==> config.mk <==
export PLATFORM = asap7
export DESIGN_NAME = mem_access_stage_flat
export DESIGN_NICKNAME = d
export VERILOG_FILES = /design/src/rtl/mem_access_stage_if.sv /design/src/rtl/mem_access_stage.sv /design/src/flat_wrapper.sv
export SDC_FILE = /design/constraint.sdc
export NUM_CORES = 1
export LEC_CHECK = 0
export BUFFER_PORTS_ARGS = -buffer_cell BUFx2_ASAP7_75t_R
export CAP_MARGIN = 20
export CORE_UTILIZATION = 49
export CORNER = WC
export DETAILED_ROUTE_END_ITERATION = 6
export MAX_ROUTING_LAYER = M5
export PLACE_DENSITY = 0.84
export SYNTH_ARGS = -nofsm -noshare
export SYNTH_HDL_FRONTEND = slang
export SYNTH_SLANG_ARGS = --single-unit
==> constraint.sdc <==
# times in ps, capacitances in fF
create_clock -name clk -period 560 [get_ports clk]
set_clock_uncertainty 20 [all_clocks]
set_input_delay 56 -clock clk [delete_from_list [all_inputs] [get_ports clk]]
set_output_delay 56 -clock clk [all_outputs]
set_load 0.5 [all_outputs]
==> src/rtl/mem_access_stage_if.sv <==
// Data-memory request/ready bus between the MEM stage (master) and the data memory (slave).
`timescale 1ns/1ps
interface mem_access_stage_if #(
    parameter int ADDR_WIDTH = 32,
    parameter int DATA_WIDTH = 32
);
    logic                  req;
    logic                  we;
    logic [ADDR_WIDTH-1:0] addr;
    logic [DATA_WIDTH-1:0] wdata;
    logic [3:0]            be;
    logic                  ready;
    logic [DATA_WIDTH-1:0] rdata;

    modport master (
        output req, we, addr, wdata, be,
        input  ready, rdata
    );

    modport slave (
        input  req, we, addr, wdata, be,
        output ready, rdata
    );
endinterface

==> src/rtl/mem_access_stage.sv <==
// RV32I MEM stage: formats stores, extends loads, and stalls the pipeline until the
// data-memory bus completes the access.
`timescale 1ns/1ps
module mem_access_stage #(
    parameter int DATA_WIDTH = 32,
    parameter int ADDR_WIDTH = 32
) (
    input  logic                  clk,
    input  logic                  rst,
    input  logic                  reg_wem,
    input  logic [2:0]            opm,
    input  logic                  mem_wem,
    input  logic [4:0]            rdm,
    input  logic [ADDR_WIDTH-1:0] pcnm,
    input  logic [DATA_WIDTH-1:0] alu_resultm,
    input  logic [DATA_WIDTH-1:0] rd2_turem,
    input  logic [1:0]            wb_ctrm,
    mem_access_stage_if.master    dmem,
    output logic                  stall_mem,
    output logic                  misalign_exc,
    output logic                  reg_wew,
    output logic [4:0]            rdw,
    output logic [ADDR_WIDTH-1:0] pcnw,
    output logic [DATA_WIDTH-1:0] alu_resultw,
    output logic [DATA_WIDTH-1:0] mem_rdataw,
    output logic [1:0]            wb_ctrw
);

    typedef enum logic [1:0] {IDLE, REQ, RESP} state_t;

    state_t                state, state_next;
    logic                  load, access, misaligned, start;
    logic [1:0]            offset;
    logic [3:0]            st_be;
    logic [DATA_WIDTH-1:0] st_wdata;

    logic [ADDR_WIDTH-1:0] addr_q;
    logic                  we_q;
    logic [DATA_WIDTH-1:0] wdata_q;
    logic [3:0]            be_q;
    logic [2:0]            op_q;
    logic [1:0]            offset_q;
    logic [DATA_WIDTH-1:0] ld_data;

    function automatic logic [31:0] extend_load(input logic [2:0]  op,
                                                input logic [1:0]  off,
                                                input logic [31:0] word);
        logic [7:0]  b;
        logic [15:0] h;
        b = word[{off, 3'b000} +: 8];
        h = off[1] ? word[31:16] : word[15:0];
        case (op)
            3'b000:  return {{24{b[7]}}, b};
            3'b001:  return {{16{h[15]}}, h};
            3'b100:  return {24'b0, b};
            3'b101:  return {16'b0, h};
            default: return word;
        endcase
    endfunction

    assign offset = alu_resultm[1:0];

    // Access decode, alignment check and store lane formatting.
    // NOTE: every always_comb output gets a default first so no path can infer a latch.
    always_comb begin
        load       = (wb_ctrm == 2'b01) && !mem_wem;
        access     = mem_wem || load;
        misaligned = 1'b0;
        st_be      = 4'b1111;
        st_wdata   = rd2_turem;
        case (opm[1:0])
            2'b01:   misaligned = offset[0];
            2'b10:   misaligned = |offset;
            default: misaligned = 1'b0;
        endcase
        if (mem_wem) begin
            case (opm)
                3'b000: begin
                    st_be    = 4'b0001 << offset;
                    st_wdata = {4{rd2_turem[7:0]}};
                end
                3'b001: begin
                    st_be    = 4'b0011 << {offset[1], 1'b0};
                    st_wdata = {2{rd2_turem[15:0]}};
                end
                default: begin
                    st_be    = 4'b1111;
                    st_wdata = rd2_turem;
                end
            endcase
        end
    end

    always_comb begin
        state_next = state;
        start      = 1'b0;
        case (state)
            IDLE: if (access && !misaligned) begin
                start      = 1'b1;
                state_next = REQ;
            end
            REQ:     if (dmem.ready) state_next = RESP;
            RESP:    state_next = IDLE;
            default: state_next = IDLE;
        endcase
    end

    // NOTE: sequential state uses non-blocking assignments so all registers update together.
    always_ff @(posedge clk) begin
        if (rst) begin
            state    <= IDLE;
            addr_q   <= '0;
            we_q     <= 1'b0;
            wdata_q  <= '0;
            be_q     <= 4'b0000;
            op_q     <= 3'b000;
            offset_q <= 2'b00;
            ld_data  <= '0;
        end else begin
            state <= state_next;
            if (start) begin
                addr_q   <= {alu_resultm[ADDR_WIDTH-1:2], 2'b00};
                we_q     <= mem_wem;
                wdata_q  <= st_wdata;
                be_q     <= st_be;
                op_q     <= opm;
                offset_q <= offset;
            end
            // Only loads refresh ld_data; a store leaves the last loaded value in place.
            if (state == REQ && dmem.ready && !we_q)
                ld_data <= extend_load(op_q, offset_q, dmem.rdata);
        end
    end

    assign dmem.req   = (state == REQ);
    assign dmem.we    = we_q;
    assign dmem.addr  = addr_q;
    assign dmem.wdata = wdata_q;
    assign dmem.be    = be_q;

    assign misalign_exc = access && misaligned;
    assign stall_mem    = access && !misaligned && (state != RESP);
    assign reg_wew      = reg_wem && !misalign_exc && !stall_mem;
    assign mem_rdataw   = (state == RESP) ? ld_data : '0;

    assign rdw         = rdm;
    assign pcnw        = pcnm;
    assign alu_resultw = alu_resultm;
    assign wb_ctrw     = wb_ctrm;

endmodule

==> src/flat_wrapper.sv <==
// flat-port wrapper written by rule: the top's interface ports become plain ports
module mem_access_stage_flat 
#(
    parameter int DATA_WIDTH = 32,
    parameter int ADDR_WIDTH = 32
)
  (clk, rst, reg_wem, opm, mem_wem, rdm, pcnm, alu_resultm, rd2_turem, wb_ctrm, stall_mem, misalign_exc, reg_wew, rdw, pcnw, alu_resultw, mem_rdataw, wb_ctrw, dmem_req, dmem_we, dmem_addr, dmem_wdata, dmem_be, dmem_ready, dmem_rdata);
  mem_access_stage_if #(.ADDR_WIDTH(ADDR_WIDTH), .DATA_WIDTH(DATA_WIDTH)) dmem_i ();
  input  logic clk;
  input  logic rst;
  input  logic reg_wem;
  input  logic [2:0] opm;
  input  logic mem_wem;
  input  logic [4:0] rdm;
  input  logic [ADDR_WIDTH-1:0] pcnm;
  input  logic [DATA_WIDTH-1:0] alu_resultm;
  input  logic [DATA_WIDTH-1:0] rd2_turem;
  input  logic [1:0] wb_ctrm;
  output logic stall_mem;
  output logic misalign_exc;
  output logic reg_wew;
  output logic [4:0] rdw;
  output logic [ADDR_WIDTH-1:0] pcnw;
  output logic [DATA_WIDTH-1:0] alu_resultw;
  output logic [DATA_WIDTH-1:0] mem_rdataw;
  output logic [1:0] wb_ctrw;
  output wire logic [$bits(dmem_i.req)-1:0] dmem_req;
  output wire logic [$bits(dmem_i.we)-1:0] dmem_we;
  output wire logic [$bits(dmem_i.addr)-1:0] dmem_addr;
  output wire logic [$bits(dmem_i.wdata)-1:0] dmem_wdata;
  output wire logic [$bits(dmem_i.be)-1:0] dmem_be;
  input wire logic [$bits(dmem_i.ready)-1:0] dmem_ready;
  input wire logic [$bits(dmem_i.rdata)-1:0] dmem_rdata;
  assign dmem_req = dmem_i.req;
  assign dmem_we = dmem_i.we;
  assign dmem_addr = dmem_i.addr;
  assign dmem_wdata = dmem_i.wdata;
  assign dmem_be = dmem_i.be;
  assign dmem_i.ready = dmem_ready;
  assign dmem_i.rdata = dmem_rdata;
  mem_access_stage #(.DATA_WIDTH(DATA_WIDTH), .ADDR_WIDTH(ADDR_WIDTH)) u_core (.clk(clk), .rst(rst), .reg_wem(reg_wem), .opm(opm), .mem_wem(mem_wem), .rdm(rdm), .pcnm(pcnm), .alu_resultm(alu_resultm), .rd2_turem(rd2_turem), .wb_ctrm(wb_ctrm), .dmem(dmem_i), .stall_mem(stall_mem), .misalign_exc(misalign_exc), .reg_wew(reg_wew), .rdw(rdw), .pcnw(pcnw), .alu_resultw(alu_resultw), .mem_rdataw(mem_rdataw), .wb_ctrw(wb_ctrw));
endmodule
=== Word level (Yosys, flattened, before mapping) ===
Index checks and enable logic that the tools add are counted.

* Word-level logic and storage cells: 55
* Input port bits: 143
* Output and inout port bits: 176
* Register bits after elaboration: 106

* Muxes and demuxes: 13
* Shift operators: 3
* Reductions and logical operators: 19
* Eq/ne operators: 12

{| class="wikitable"
|+ Operators with widths
! cell !! number
|-
| one-hot mux 32 bit (4 select lines) || 1
|-
| two-way mux 32 bit || 2
|-
| one-hot mux 32 bit (2 select lines) || 1
|-
| indexed part select 32 x 6 -> 8 bit || 1
|-
| two-way mux 16 bit || 1
|-
| logical AND 1 bit || 8
|-
| one-hot mux 4 bit (2 select lines) || 1
|-
| equality test 2 x 1 -> 1 bit (second input constant) || 3
|-
| equality test 3 x 1 -> 1 bit (second input constant) || 2
|-
| equality test 3 bit (second input constant) || 2
|-
| logical NOT 3 bit || 2
|-
| logical NOT 1 bit || 5
|-
| equality test 2 bit (second input constant) || 2
|-
| two-way mux 2 bit || 2
|-
| two-way mux 4 bit || 1
|-
| != test 2 x 1 -> 1 bit (second input constant) || 2
|-
| one-hot mux 2 bit (2 select lines) || 1
|-
| left shift 1 x 2 -> 4 bit (first input constant) || 1
|-
| left shift 2 x 2 -> 4 bit (first input constant) || 1
|-
| logical NOT 2 bit || 1
|-
| two-way mux 1 bit || 2
|-
| != test 2 bit (second input constant) || 1
|-
| one-hot mux 1 bit (2 select lines) || 1
|-
| AND reduction 2 bit || 1
|-
| other kinds (2) || 2
|}

=== Depth between registers and ports, before layout ===
Gate-level depths: netlist (run 1).

* Depth in word-level cells: 7
* Depth in mapped cells: 8
* Mapped depth without buffers: 5

=== Worst setup path before layout (run 1) ===
OpenSTA, ideal clock, no wires.

* Kind: reg2reg
* Start point: register u_core.offset_q[1]
* End point: register u_core.ld_data[0]
* Setup slack: 136.8 ps
* Path buffers: 3
* Setup time: 8.5 ps
* Stages on the path, launching flop included: 9
* Arrival time: 394.7 ps
* Data required time: 531.5 ps
* Cells stage by stage: DFFHQNx1 > BUFx3 > BUFx2 > NAND2x1 > OA21x2 > NAND2x1 > OA211x2 > OA211x2 > BUFx2

* Cells in the longest elaborated chain, start to end: 2
* Elaborated cells on any way between the ends: 3

{| class="wikitable"
|+ Ends and longest elaborated chain
! item !! line !! source
|-
| start: declaration || mem_access_stage.sv:42 || <nowiki>logic [1:0] offset_q;</nowiki>
|-
| start signal: assignment || mem_access_stage.sv:127 || <nowiki>offset_q <= offset;</nowiki>
|-
| indexed part select 32 x 6 -> 8 bit / two-way mux 16 bit (equally long branches) || mem_access_stage.sv:50, mem_access_stage.sv:51 ||
|-
| one-hot mux 32 bit (4 select lines) (*) || mem_access_stage.sv:52 || <nowiki>case (op)</nowiki>
|-
| end signal: assignment || mem_access_stage.sv:131 || <nowiki>ld_data <= extend_load(op_q, offset_q, dmem.rdata);</nowiki>
|-
| end: declaration || mem_access_stage.sv:43 || <nowiki>logic [DATA_WIDTH-1:0] ld_data;</nowiki>
|}

Mark *: on every way between the ends. The rest lies on a longest branch, timed or not.
A chain may end at the register's enable or synchronous reset.

=== Final worst setup path (run 1) ===
* Start point: register u_core.state[1]
* End point: output mem_rdataw[13]

* Cells in the longest elaborated chain, start to end: 2

{| class="wikitable"
|+ Ends and longest elaborated chain
! item !! line !! source
|-
| start: declaration || mem_access_stage.sv:31 || <nowiki>state_t state, state_next;</nowiki>
|-
| start signal: assignment || mem_access_stage.sv:120 || <nowiki>state <= state_next;</nowiki>
|-
| equality test 2 bit || mem_access_stage.sv:144 || <nowiki>assign mem_rdataw = (state == RESP) ? ld_data : '0;</nowiki>
|-
| two-way mux 32 bit || mem_access_stage.sv:144 ||
|-
| end: declaration || flat_wrapper.sv:25 || <nowiki>output logic [DATA_WIDTH-1:0] mem_rdataw;</nowiki>
|}

Every way passes these cells.

==> results.cfg, run 1 <==
[critical_path]
cp.arrival_ps = 457
critPathLaunch = u_core.state[1]
critPathTopFamily = buffers and inverters
path_class = reg2out
r2r_setup_slack_ps = 43
path_buf_inv = 3
max_stage_delay_ps = 91
r2r_start = u_core.offset_q[1]
cp-start-kind = register
crit_fanout = 9
worstPathCellList = INVx1, NAND2x1, BUFx2, NOR2x1, BUFx2
worstSetupEndpointType = output port
crit_required_ps = 484
slowest_stage = DFFHQNx1
crit_top_cell = BUFx2

[timing]
slew_violations = 0
hold_viol = 0
fin_crit_ps = 533
tns_ps = 0
setup_viol = 0
fmaxAchievable_ghz = 1.88
worst_pin_slew_ps = 267
period_share_pct = 95.2
relSlewSlack_pct = 16.5
rsz0062_at_grt = false

[logic_synthesis]
synth_ff_type = DFFHQNx1
synthTopCellsByArea = DFFHQNx1 34%, NAND2x1 12%, BUFx2 12%
synth_top_area_share_pct = 34.2
yosysWarnings = 1
synth_comb_area_leader = compound AO/OA/AOI/OAI gates
synthAdderAreaFrac_pct = 0
avgSynthCellArea_sq_um = 0.119
yosys_register_bits = 106
post_synth_num_cell_types = 28
synth_simple_gate_area_share_pct = 18.7
synth_compound_area_share_pct = 25.7
synth-xor-area-share_pct = 0
syn_inst = 757
async_flop_share_pct = 0
syn_area_sq_um = 90.3
ys_seq_area_share_pct = 34.2
yosys.area.top_type = DFFHQNx1

[floorplanning]
fp.coreArea_sq_um = 179
die_h_um = 15.6
dieArea_sq_um = 243
die_w_um = 15.6
row_count = 49
pin_count = 319
initial_core_util_pct = 50.6

[clock_network]
cts_tree = built
cts_inserted_buffers = 9
cts_num_sinks = 106
clkLatencyLatePin_ps = 99
htree_levels = 3
root_buffer = BUFx4
clk_pin_slew_ps = 51
cts_buffer_depth = 2
cts_setup_buffers = 0

[global_routing]
first_global_vias = 6914
grt_pass1_wl_mm = 3.37
grt_max_degree = 91
grt_usage_pct = 13.8
overflow = 0

[routing]
vias = 7248
viasPerCell = 6.81
route.m3.wl_mm = 1.04
wire_per_inst_um = 2.08
drt_pass1_iterations = 4
dr.first_iter.drc_count = 182
wl_m2_um = 759
wl_m4_um = 260
drt-total-wl_mm = 2.21
post-route-drc-count = 0
ant_nets = 0

[pwr]
ir_drop_mv = 1.40
p_sw_share_pct = 30.1
p_leak_nw = 1270
powerDensity_mw_per_mm2 = 4310
p_int_mw = 0.326
p_comb_share_pct = 27.6
p_seq_share_pct = 46.2
p_sw_mw = 0.141
clkPwrFrac_pct = 26.3

[run]
maxCapViolCount = 0

[finish]
utilization_pct = 60.9
stdcell_count = 1065
nNetsFinal = 1105
n_antenna_cell = 0
drive_gt1_share_pct = 53.1
area_growth_pct = 20.5
design_area_sq_um = 109

[min_path]
min_path_type = in2reg
min-delay-start = dmem_rdata[30]

[place]
gp_congestion = 0.612
dpl.cell_count = 925
hpwl_mm = 1.51
io_buffer_count = 242
dpl_cell_area_sq_um = 97.1

[status]
status = complete, no violations
[state kept, by name, summed over array words and instances, names as in the netlist]
register / cells
u_core.dmem.wdata: 32
u_core.ld_data: 32
u_core.dmem.addr: 30
u_core.dmem.be: 4
u_core.op_q: 3
u_core.offset_q: 2
u_core.state: 2
u_core.dmem.we: 1
[routing by layer]
layer  global-route usage [%]  part of all wire (%)  up-vias
M1                          -                     -     2773
M2                       22.3                    34     3694
M3                       20.5                    47      560
M4                       4.48                    12      221
M5                       4.90                   6.8        0
M6                          -                     0        0
M7                          -                     0        -
[through the flow]
step / hold WS, ps / worst slack [ps] / power (mW)
finish: 5.96 / 27.0 / 0.469
detailed placement: 68.0 / 46.7 / 0.340
global placement: 69.5 / 55.5 / 0.339
floorplan: 38.9 / 137 / 0.325
CTS: 0.344 / 27.4 / 0.467
global route: -0.161 / 5.23 / 0.483
[power groups by stage]
stage | Sequential [mW] | Combinational, mW | Clock (mW)
2_1_floorplan | 0.221 | 0.105 | 0
4_1_cts | 0.216 | 0.127 | 0.124
5_1_grt | 0.218 | 0.136 | 0.129
6_report | 0.216 | 0.129 | 0.123
3_3_place_gp | 0.224 | 0.115 | 0
3_5_place_dp | 0.223 | 0.116 | 0
[cell usage in the layout (no fill, tap or decap), drive strengths merged, types with 2 or more instances in the layout]
cell	synthesis	routed
AND3	11	11
AO21	26	26
AND2	6	6
OR2	9	9
AOI21	3	3
OA21	9	9
NOR2	40	40
DFFHQN	106	106
CKINVDC	0	2
INV	97	100
TIELO	1	2
BUF	186	390
OAI21	4	4
NAND2	124	124
AOI221	37	37
OA211	84	84
OA222	7	7
[path summary, 6_finish.rpt]
kind	to	cells after the start
worst max register to register	u_core.ld_data[26]	5
worst min-delay path	u_core.ld_data[30]	4
worst max-delay path	mem_rdataw[13]	5
worst min register to register	u_core.dmem.wdata[25]	1
[worst register-to-register path, stage delays in order, from the launching register on]
cell	delay, ps
DFFHQNx1	130
BUFx2	88
OAI21x1	29
AO21x1	40
OAI22x1	124
AOI221x1	77
[Yosys cell counts, types with 4 or more instances]
cell and instances:
AND2x2 6, NOR2x1 40, BUFx6f 4, BUFx2 148, AOI221x1 37, AO21x1 26
INVx1 95, DFFHQNx1 106, BUFx4f 4, OAI21x1 4, BUFx3 27, AND3x1 11
OA21x2 9, OR2x2 9, OA211x2 84, NAND2x1 124, OA222x2 7
[cell type report]
class | instances | area [sq um]
fillers | 817 | 69.8
inverters | 97 | 4.29
flip-flops and latches | 106 | 30.9
repair buffers | 379 | 27.8
clock buffers | 11 | 1.79
well taps | 98 | 2.86
multi-input cells | 367 | 40.1
tie cells | 2 | 0.0875
clock inverters | 5 | 0.948
[logic make-up (layout without fill, tap and decap cells)]
kind of cell	after synthesis	count (layout)
other	1	2
AOI/OAI and AO/OA	174	174
and+or+nand+nor	193	193
buffers and inverters	283	492
DFF	106	106
[what timing repair did]
item,CTS,global route
gates resized for setup,0,0
hold buffers,111,13
hold endpoints to repair,82,13
No activity file was read; power rests on OpenSTA's default activity.
==> run 2, diff against run 1 <==
--- a/config.mk
+++ b/config.mk
@@ -7,11 +7,11 @@
 export LEC_CHECK = 0
 export BUFFER_PORTS_ARGS = -buffer_cell BUFx2_ASAP7_75t_R
 export CAP_MARGIN = 20
-export CORE_UTILIZATION = 49
+export CORE_UTILIZATION = 50
 export CORNER = WC
 export DETAILED_ROUTE_END_ITERATION = 6
 export MAX_ROUTING_LAYER = M5
-export PLACE_DENSITY = 0.84
+export PLACE_DENSITY = 0.86
 export SYNTH_ARGS = -nofsm -noshare
 export SYNTH_HDL_FRONTEND = slang
 export SYNTH_SLANG_ARGS = --single-unit
==> constraint.sdc (replaced) <==
# times in ps, capacitances in fF
create_clock -name clk -period 630 [get_ports clk]
set_clock_uncertainty 20 [all_clocks]
set_input_delay 63 -clock clk [delete_from_list [all_inputs] [get_ports clk]]
set_output_delay 63 -clock clk [all_outputs]
set_load 0.5 [all_outputs]
==> results.cfg, run 2 (synthesis gave the netlist of run 1 again) <==
[status]
status = complete, no violations

[floorplanning]
row_count = 49
die_h_um = 15.4
fp.coreArea_sq_um = 177
initial_core_util_pct = 51.0
die_w_um = 15.4
dieArea_sq_um = 238
pin_count = 319

[routing]
viasPerCell = 6.80
vias = 6930
wl_m2_um = 772
drt-total-wl_mm = 2.07
ant_nets = 0
post-route-drc-count = 0
drt_pass1_iterations = 4
dr.first_iter.drc_count = 163
wire_per_inst_um = 2.03
wl_m4_um = 236
route.m3.wl_um = 924

[clock_network]
clkLatencyLatePin_ps = 97
cts_tree = built
htree_levels = 3
cts_num_sinks = 106
clk_pin_slew_ps = 49
cts_inserted_buffers = 9
root_buffer = BUFx4
cts_buffer_depth = 2

[timing]
worst_pin_slew_ps = 290
fmaxAchievable_ghz = 1.91
slew_violations = 0
setup_viol = 0
fin_crit_ps = 524
rsz0062_at_grt = false
relSlewSlack_pct = 9.35
timing.hold.ws_ps = 4.87
setup_slack_ps = 106
period_share_pct = 83.1
hold_viol = 0
tns_ps = 0

[pwr]
p_sw_share_pct = 29.4
p_sw_mw = 0.117
clkPwrFrac_pct = 23.8
p_comb_share_pct = 27.8
p_total_mw = 0.398
p_int_mw = 0.280
ir_drop_mv = 1.13
powerDensity_mw_per_mm2 = 3800
p_seq_share_pct = 48.5
p_leak_nw = 1220

[global_routing]
first_global_vias = 6623
overflow = 0
grt_pass1_wl_mm = 3.25
grt_max_degree = 66
grt_usage_pct = 13.5

[place]
dpl_cell_area_sq_um = 97.4
place_worst_setup_slack_ps = 85.7
io_buffer_count = 242
hpwl_mm = 1.49
gp_congestion = 0.617

[finish]
final_cell_mix = 330 x BUFx2, 124 x NAND2x1, 106 x DFFHQNx1
drive_gt1_share_pct = 50.7
n_antenna_cell = 0
nNetsFinal = 1060
final_common_cell = BUFx2
design_area_sq_um = 105
fillerInstances = 822
area_growth_pct = 16.0

[critical_path]
critPathLaunch = u_core.state[1]
max_stage_delay_ps = 88
path_buf_inv = 3
crit_required_ps = 547
worstPathCellList = INVx1, NAND2x1, BUFx6f, NOR2x1, BUFx2
crit_fanout = 29
critPathTopFamily = buffers and inverters
cp.arrival_ps = 441
r2r_start = u_core.offset_q[1]
path_class = reg2out
cp-start-kind = register
slowest_stage = DFFHQNx1
worstSetupEndpointType = output port

[min_path]
min-delay-start = dmem_rdata[21]
min_path_type = in2reg

[run]
maxCapViolCount = 0
run 2: layout make-up:
class | count | area, sq um | share of cell area [%]
Inverter | 97 | 4.29 | 4.09
Sequential cell | 106 | 30.9 | 29.5
Clock buffer | 13 | 1.75 | 1.67
Tie cell | 2 | 0.0875 | 0.0835
Clock inverter | 2 | 0.190 | 0.181
Timing Repair Buffer | 334 | 24.6 | 23.5
Multi-Input combinational cell | 367 | 40.1 | 38.3
Tap cell | 98 | 2.86 | 2.73
run 2: stage by stage:
step	util (%)	std cells
floorplan	-	758
global placement	55.0	929
detailed placement	55.0	929
CTS	59.1	1017
global route	59.1	1019
finish	59.1	1019
run 2: path summary, 6_finish.rpt:
| kind | end | slack, ps | depth (start not counted) |
|---|---|---|---|
| worst max-delay path | mem_rdataw[7] | 106 | 5 |
| worst min-delay path | u_core.ld_data[21] | 5 | 4 |
| worst max register to register | u_core.ld_data[29] | 138 | 6 |
| worst min register to register | u_core.dmem.wdata[13] | 70 | 1 |
run 2: repair_timing:
item | in CTS | in global routing
setup buffers | 0 | 0
gates resized for setup | 0 | 0
endpoints found under the hold margin | 72 | 2
hold buffers | 73 | 2
run 2: worst reg2reg max path: stages, from the launching register on:
cell and delay [ps]:
DFFHQNx1 145, NAND2x1 59, OA21x2 43, AOI211x1 49, OAI22x1 32, BUFx2 86
AOI221x1 52
run 2: power by group through the flow:
| stage | Combinational (mW) | Clock [mW] | Sequential [mW] |
|---|---|---|---|
| 6_report | 0.110 | 0.0946 | 0.193 |
| 5_1_grt | 0.117 | 0.0999 | 0.194 |
| 4_1_cts | 0.110 | 0.0951 | 0.193 |
| 3_5_place_dp | 0.104 | 0 | 0.199 |
| 3_3_place_gp | 0.102 | 0 | 0.199 |
| 2_1_floorplan | 0.0930 | 0 | 0.196 |
run 2: routing by layer:
| metal | global-route usage [%] | vias to the layer above | share of wire (%) |
|---|---|---|---|
| M7 | - | - | 0 |
| M6 | - | 0 | 0 |
| M5 | 4.79 | 0 | 6.5 |
| M4 | 3.86 | 206 | 11 |
| M3 | 19.0 | 525 | 45 |
| M2 | 23.5 | 3517 | 37 |
| M1 | - | 2682 | - |
==> run 3, diff against run 2 <==
--- a/config.mk
+++ b/config.mk
@@ -7,11 +7,11 @@
 export LEC_CHECK = 0
 export BUFFER_PORTS_ARGS = -buffer_cell BUFx2_ASAP7_75t_R
 export CAP_MARGIN = 20
-export CORE_UTILIZATION = 50
+export CORE_UTILIZATION = 49
 export CORNER = WC
 export DETAILED_ROUTE_END_ITERATION = 6
 export MAX_ROUTING_LAYER = M5
-export PLACE_DENSITY = 0.86
+export PLACE_DENSITY = 0.84
 export SYNTH_ARGS = -nofsm -noshare
 export SYNTH_HDL_FRONTEND = slang
 export SYNTH_SLANG_ARGS = --single-unit
==> constraint.sdc (replaced) <==
# times in ps, capacitances in fF
create_clock -name clk -period 490 [get_ports clk]
set_clock_uncertainty 20 [all_clocks]
set_input_delay 49 -clock clk [delete_from_list [all_inputs] [get_ports clk]]
set_output_delay 49 -clock clk [all_outputs]
set_load 0.5 [all_outputs]
==> results.cfg, run 3 (synthesis gave the netlist of run 1 again) <==
[status]
status = complete, no violations

[routing]
ant_nets = 0
dr.max_layer_used = M5
dr.first_iter.drc_count = 170
drt-total-wl_mm = 2.28
wl_m4_um = 287
drt_pass1_iterations = 6
wl_m2_um = 754
post-route-drc-count = 0
wire_per_inst_um = 2.04
viasPerCell = 6.70
vias = 7498
route.m3.wl_mm = 1.08

[timing]
fmaxAchievable_ghz = 2.19
setup_viol = 0
rsz0062_at_grt = false
period_share_pct = 93.1
worst_pin_slew_ps = 199
tns_ps = 0
fin_crit_ps = 456
hold_viol = 0
slew_violations = 0
relSlewSlack_pct = 37.7

[finish]
nNetsFinal = 1159
utilization_pct = 63.6
area_growth_pct = 25.8
drive_gt1_share_pct = 55.7
stdcell_count = 1119
fillerInstances = 795
final_common_cell = BUFx2
n_antenna_cell = 0
final_cell_mix = 421 x BUFx2, 123 x NAND2x1, 106 x DFFHQNx1

[pwr]
clkPwrFrac_pct = 27.8
p_total_mw = 0.558
p_comb_share_pct = 27.9
ir_drop_mv = 1.70
p_sw_mw = 0.164
p_int_mw = 0.392
p_seq_share_pct = 44.3
p_leak_nw = 1340
powerDensity_mw_per_mm2 = 4910
p_sw_share_pct = 29.4

[global_routing]
grt_max_degree = 51
first_global_vias = 7139
overflow = 0
grt_usage_pct = 14.5
grt_pass1_wl_mm = 3.52

[floorplanning]
initial_core_util_pct = 50.6
dieArea_sq_um = 243
fp.coreArea_sq_um = 179
die_w_um = 15.6
row_count = 49
pin_count = 319
die_h_um = 15.6

[critical_path]
path_buf_inv = 2
path_class = reg2out
slowest_stage = DFFHQNx1
cp-start-kind = register
crit_fanout = 32
max_stage_delay_ps = 111
worstSetupEndpointType = output port
cp.arrival_ps = 387
critPathTopFamily = flip-flops
worstPathCellList = NAND2x2, BUFx10, NOR2x1, BUFx2
crit_required_ps = 421

[clock_network]
cts_inserted_buffers = 9
cts_setup_buffers = 0
clkLatencyLatePin_ps = 100
cts_num_sinks = 106
htree_levels = 3
cts_tree = built
cts_buffer_depth = 2
clk_pin_slew_ps = 51
root_buffer = BUFx4

[place]
gp_congestion = 0.614
dpl.cell_count = 934
io_buffer_count = 242
hpwl_mm = 1.52

[min_path]
min_path_type = in2reg

[run]
maxCapViolCount = 0
==> run 3: changes by cell type in the layout (fill, tap and decap cells not counted), sizes merged <==
cell,change
CKINVDC,+3
INV,-1
BUF,+98
==> run 3: worst register-to-register path, delay by kind of cell, from the launching register on <==
family	cells	stage delay, ps
buf+inv	1	61
compound gates	4	177
simple gates	1	35
flops	1	134
==> run 3: stage by stage <==
stage / cell area, sq um / hold WS, ps / setup slack [ps]
after detailed placement: 97.9 / 65.2 / 30.5
final: 114 / 10.4 / 33.8
after CTS: 113 / 0.295 / 7.13
after global routing: 114 / 1.89 / 11.3
after global placement: 97.9 / 64.2 / 40.7
after floorplan: 90.4 / 31.9 / 66.8
==> run 3: final timing paths <==
kind | start | end | slack [ps] | cells past startpoint
worst max-delay path | u_core.state[0] | mem_rdataw[18] | 34 | 4
worst min-delay path | alu_resultm[1] | u_core.offset_q[1] | 10 | 3
worst max register to register | u_core.offset_q[1] | u_core.ld_data[16] | 37 | 6
worst min register to register | u_core.dmem.wdata[25] | u_core.dmem.wdata[25] | 70 | 1
==> run 3: routing by layer <==
metal | GRT usage (%) | vias to the layer above
M6 | - | 0
M7 | - | -
M4 | 4.73 | 215
M2 | 22.5 | 3803
M5 | 5.18 | 0
M1 | - | 2881
M3 | 22.4 | 599
==> run 3: cell type report <==
cell class / instances / area (sq um) / area share [%]
clock inverter: 4 / 1.06 / 0.936
inverter: 97 / 4.30 / 3.78
tie: 2 / 0.0875 / 0.0770
clock buffer: 12 / 2.23 / 1.96
multi-input combinational: 367 / 40.2 / 35.3
sequential: 106 / 30.9 / 27.2
timing repair buffer: 433 / 32.0 / 28.2
tap: 98 / 2.86 / 2.51
==> run 3: power groups by stage <==
stage          Clock [mW]  Sequential (mW)  Combinational [mW]
2_1_floorplan           0            0.252               0.119
3_3_place_gp            0            0.255               0.134
3_5_place_dp            0            0.255               0.135
4_1_cts             0.156            0.247               0.153
5_1_grt             0.162            0.248               0.163
6_report            0.155            0.247               0.156
==> run 3: timing repair <==
| item | CTS | global route |
|---|---|---|
| hold buffers | 165 | 4 |
| resized for setup | 0 | 4 |
| hold endpoints to repair | 97 | 4 |
| setup endpoints to repair | 0 | 26 |
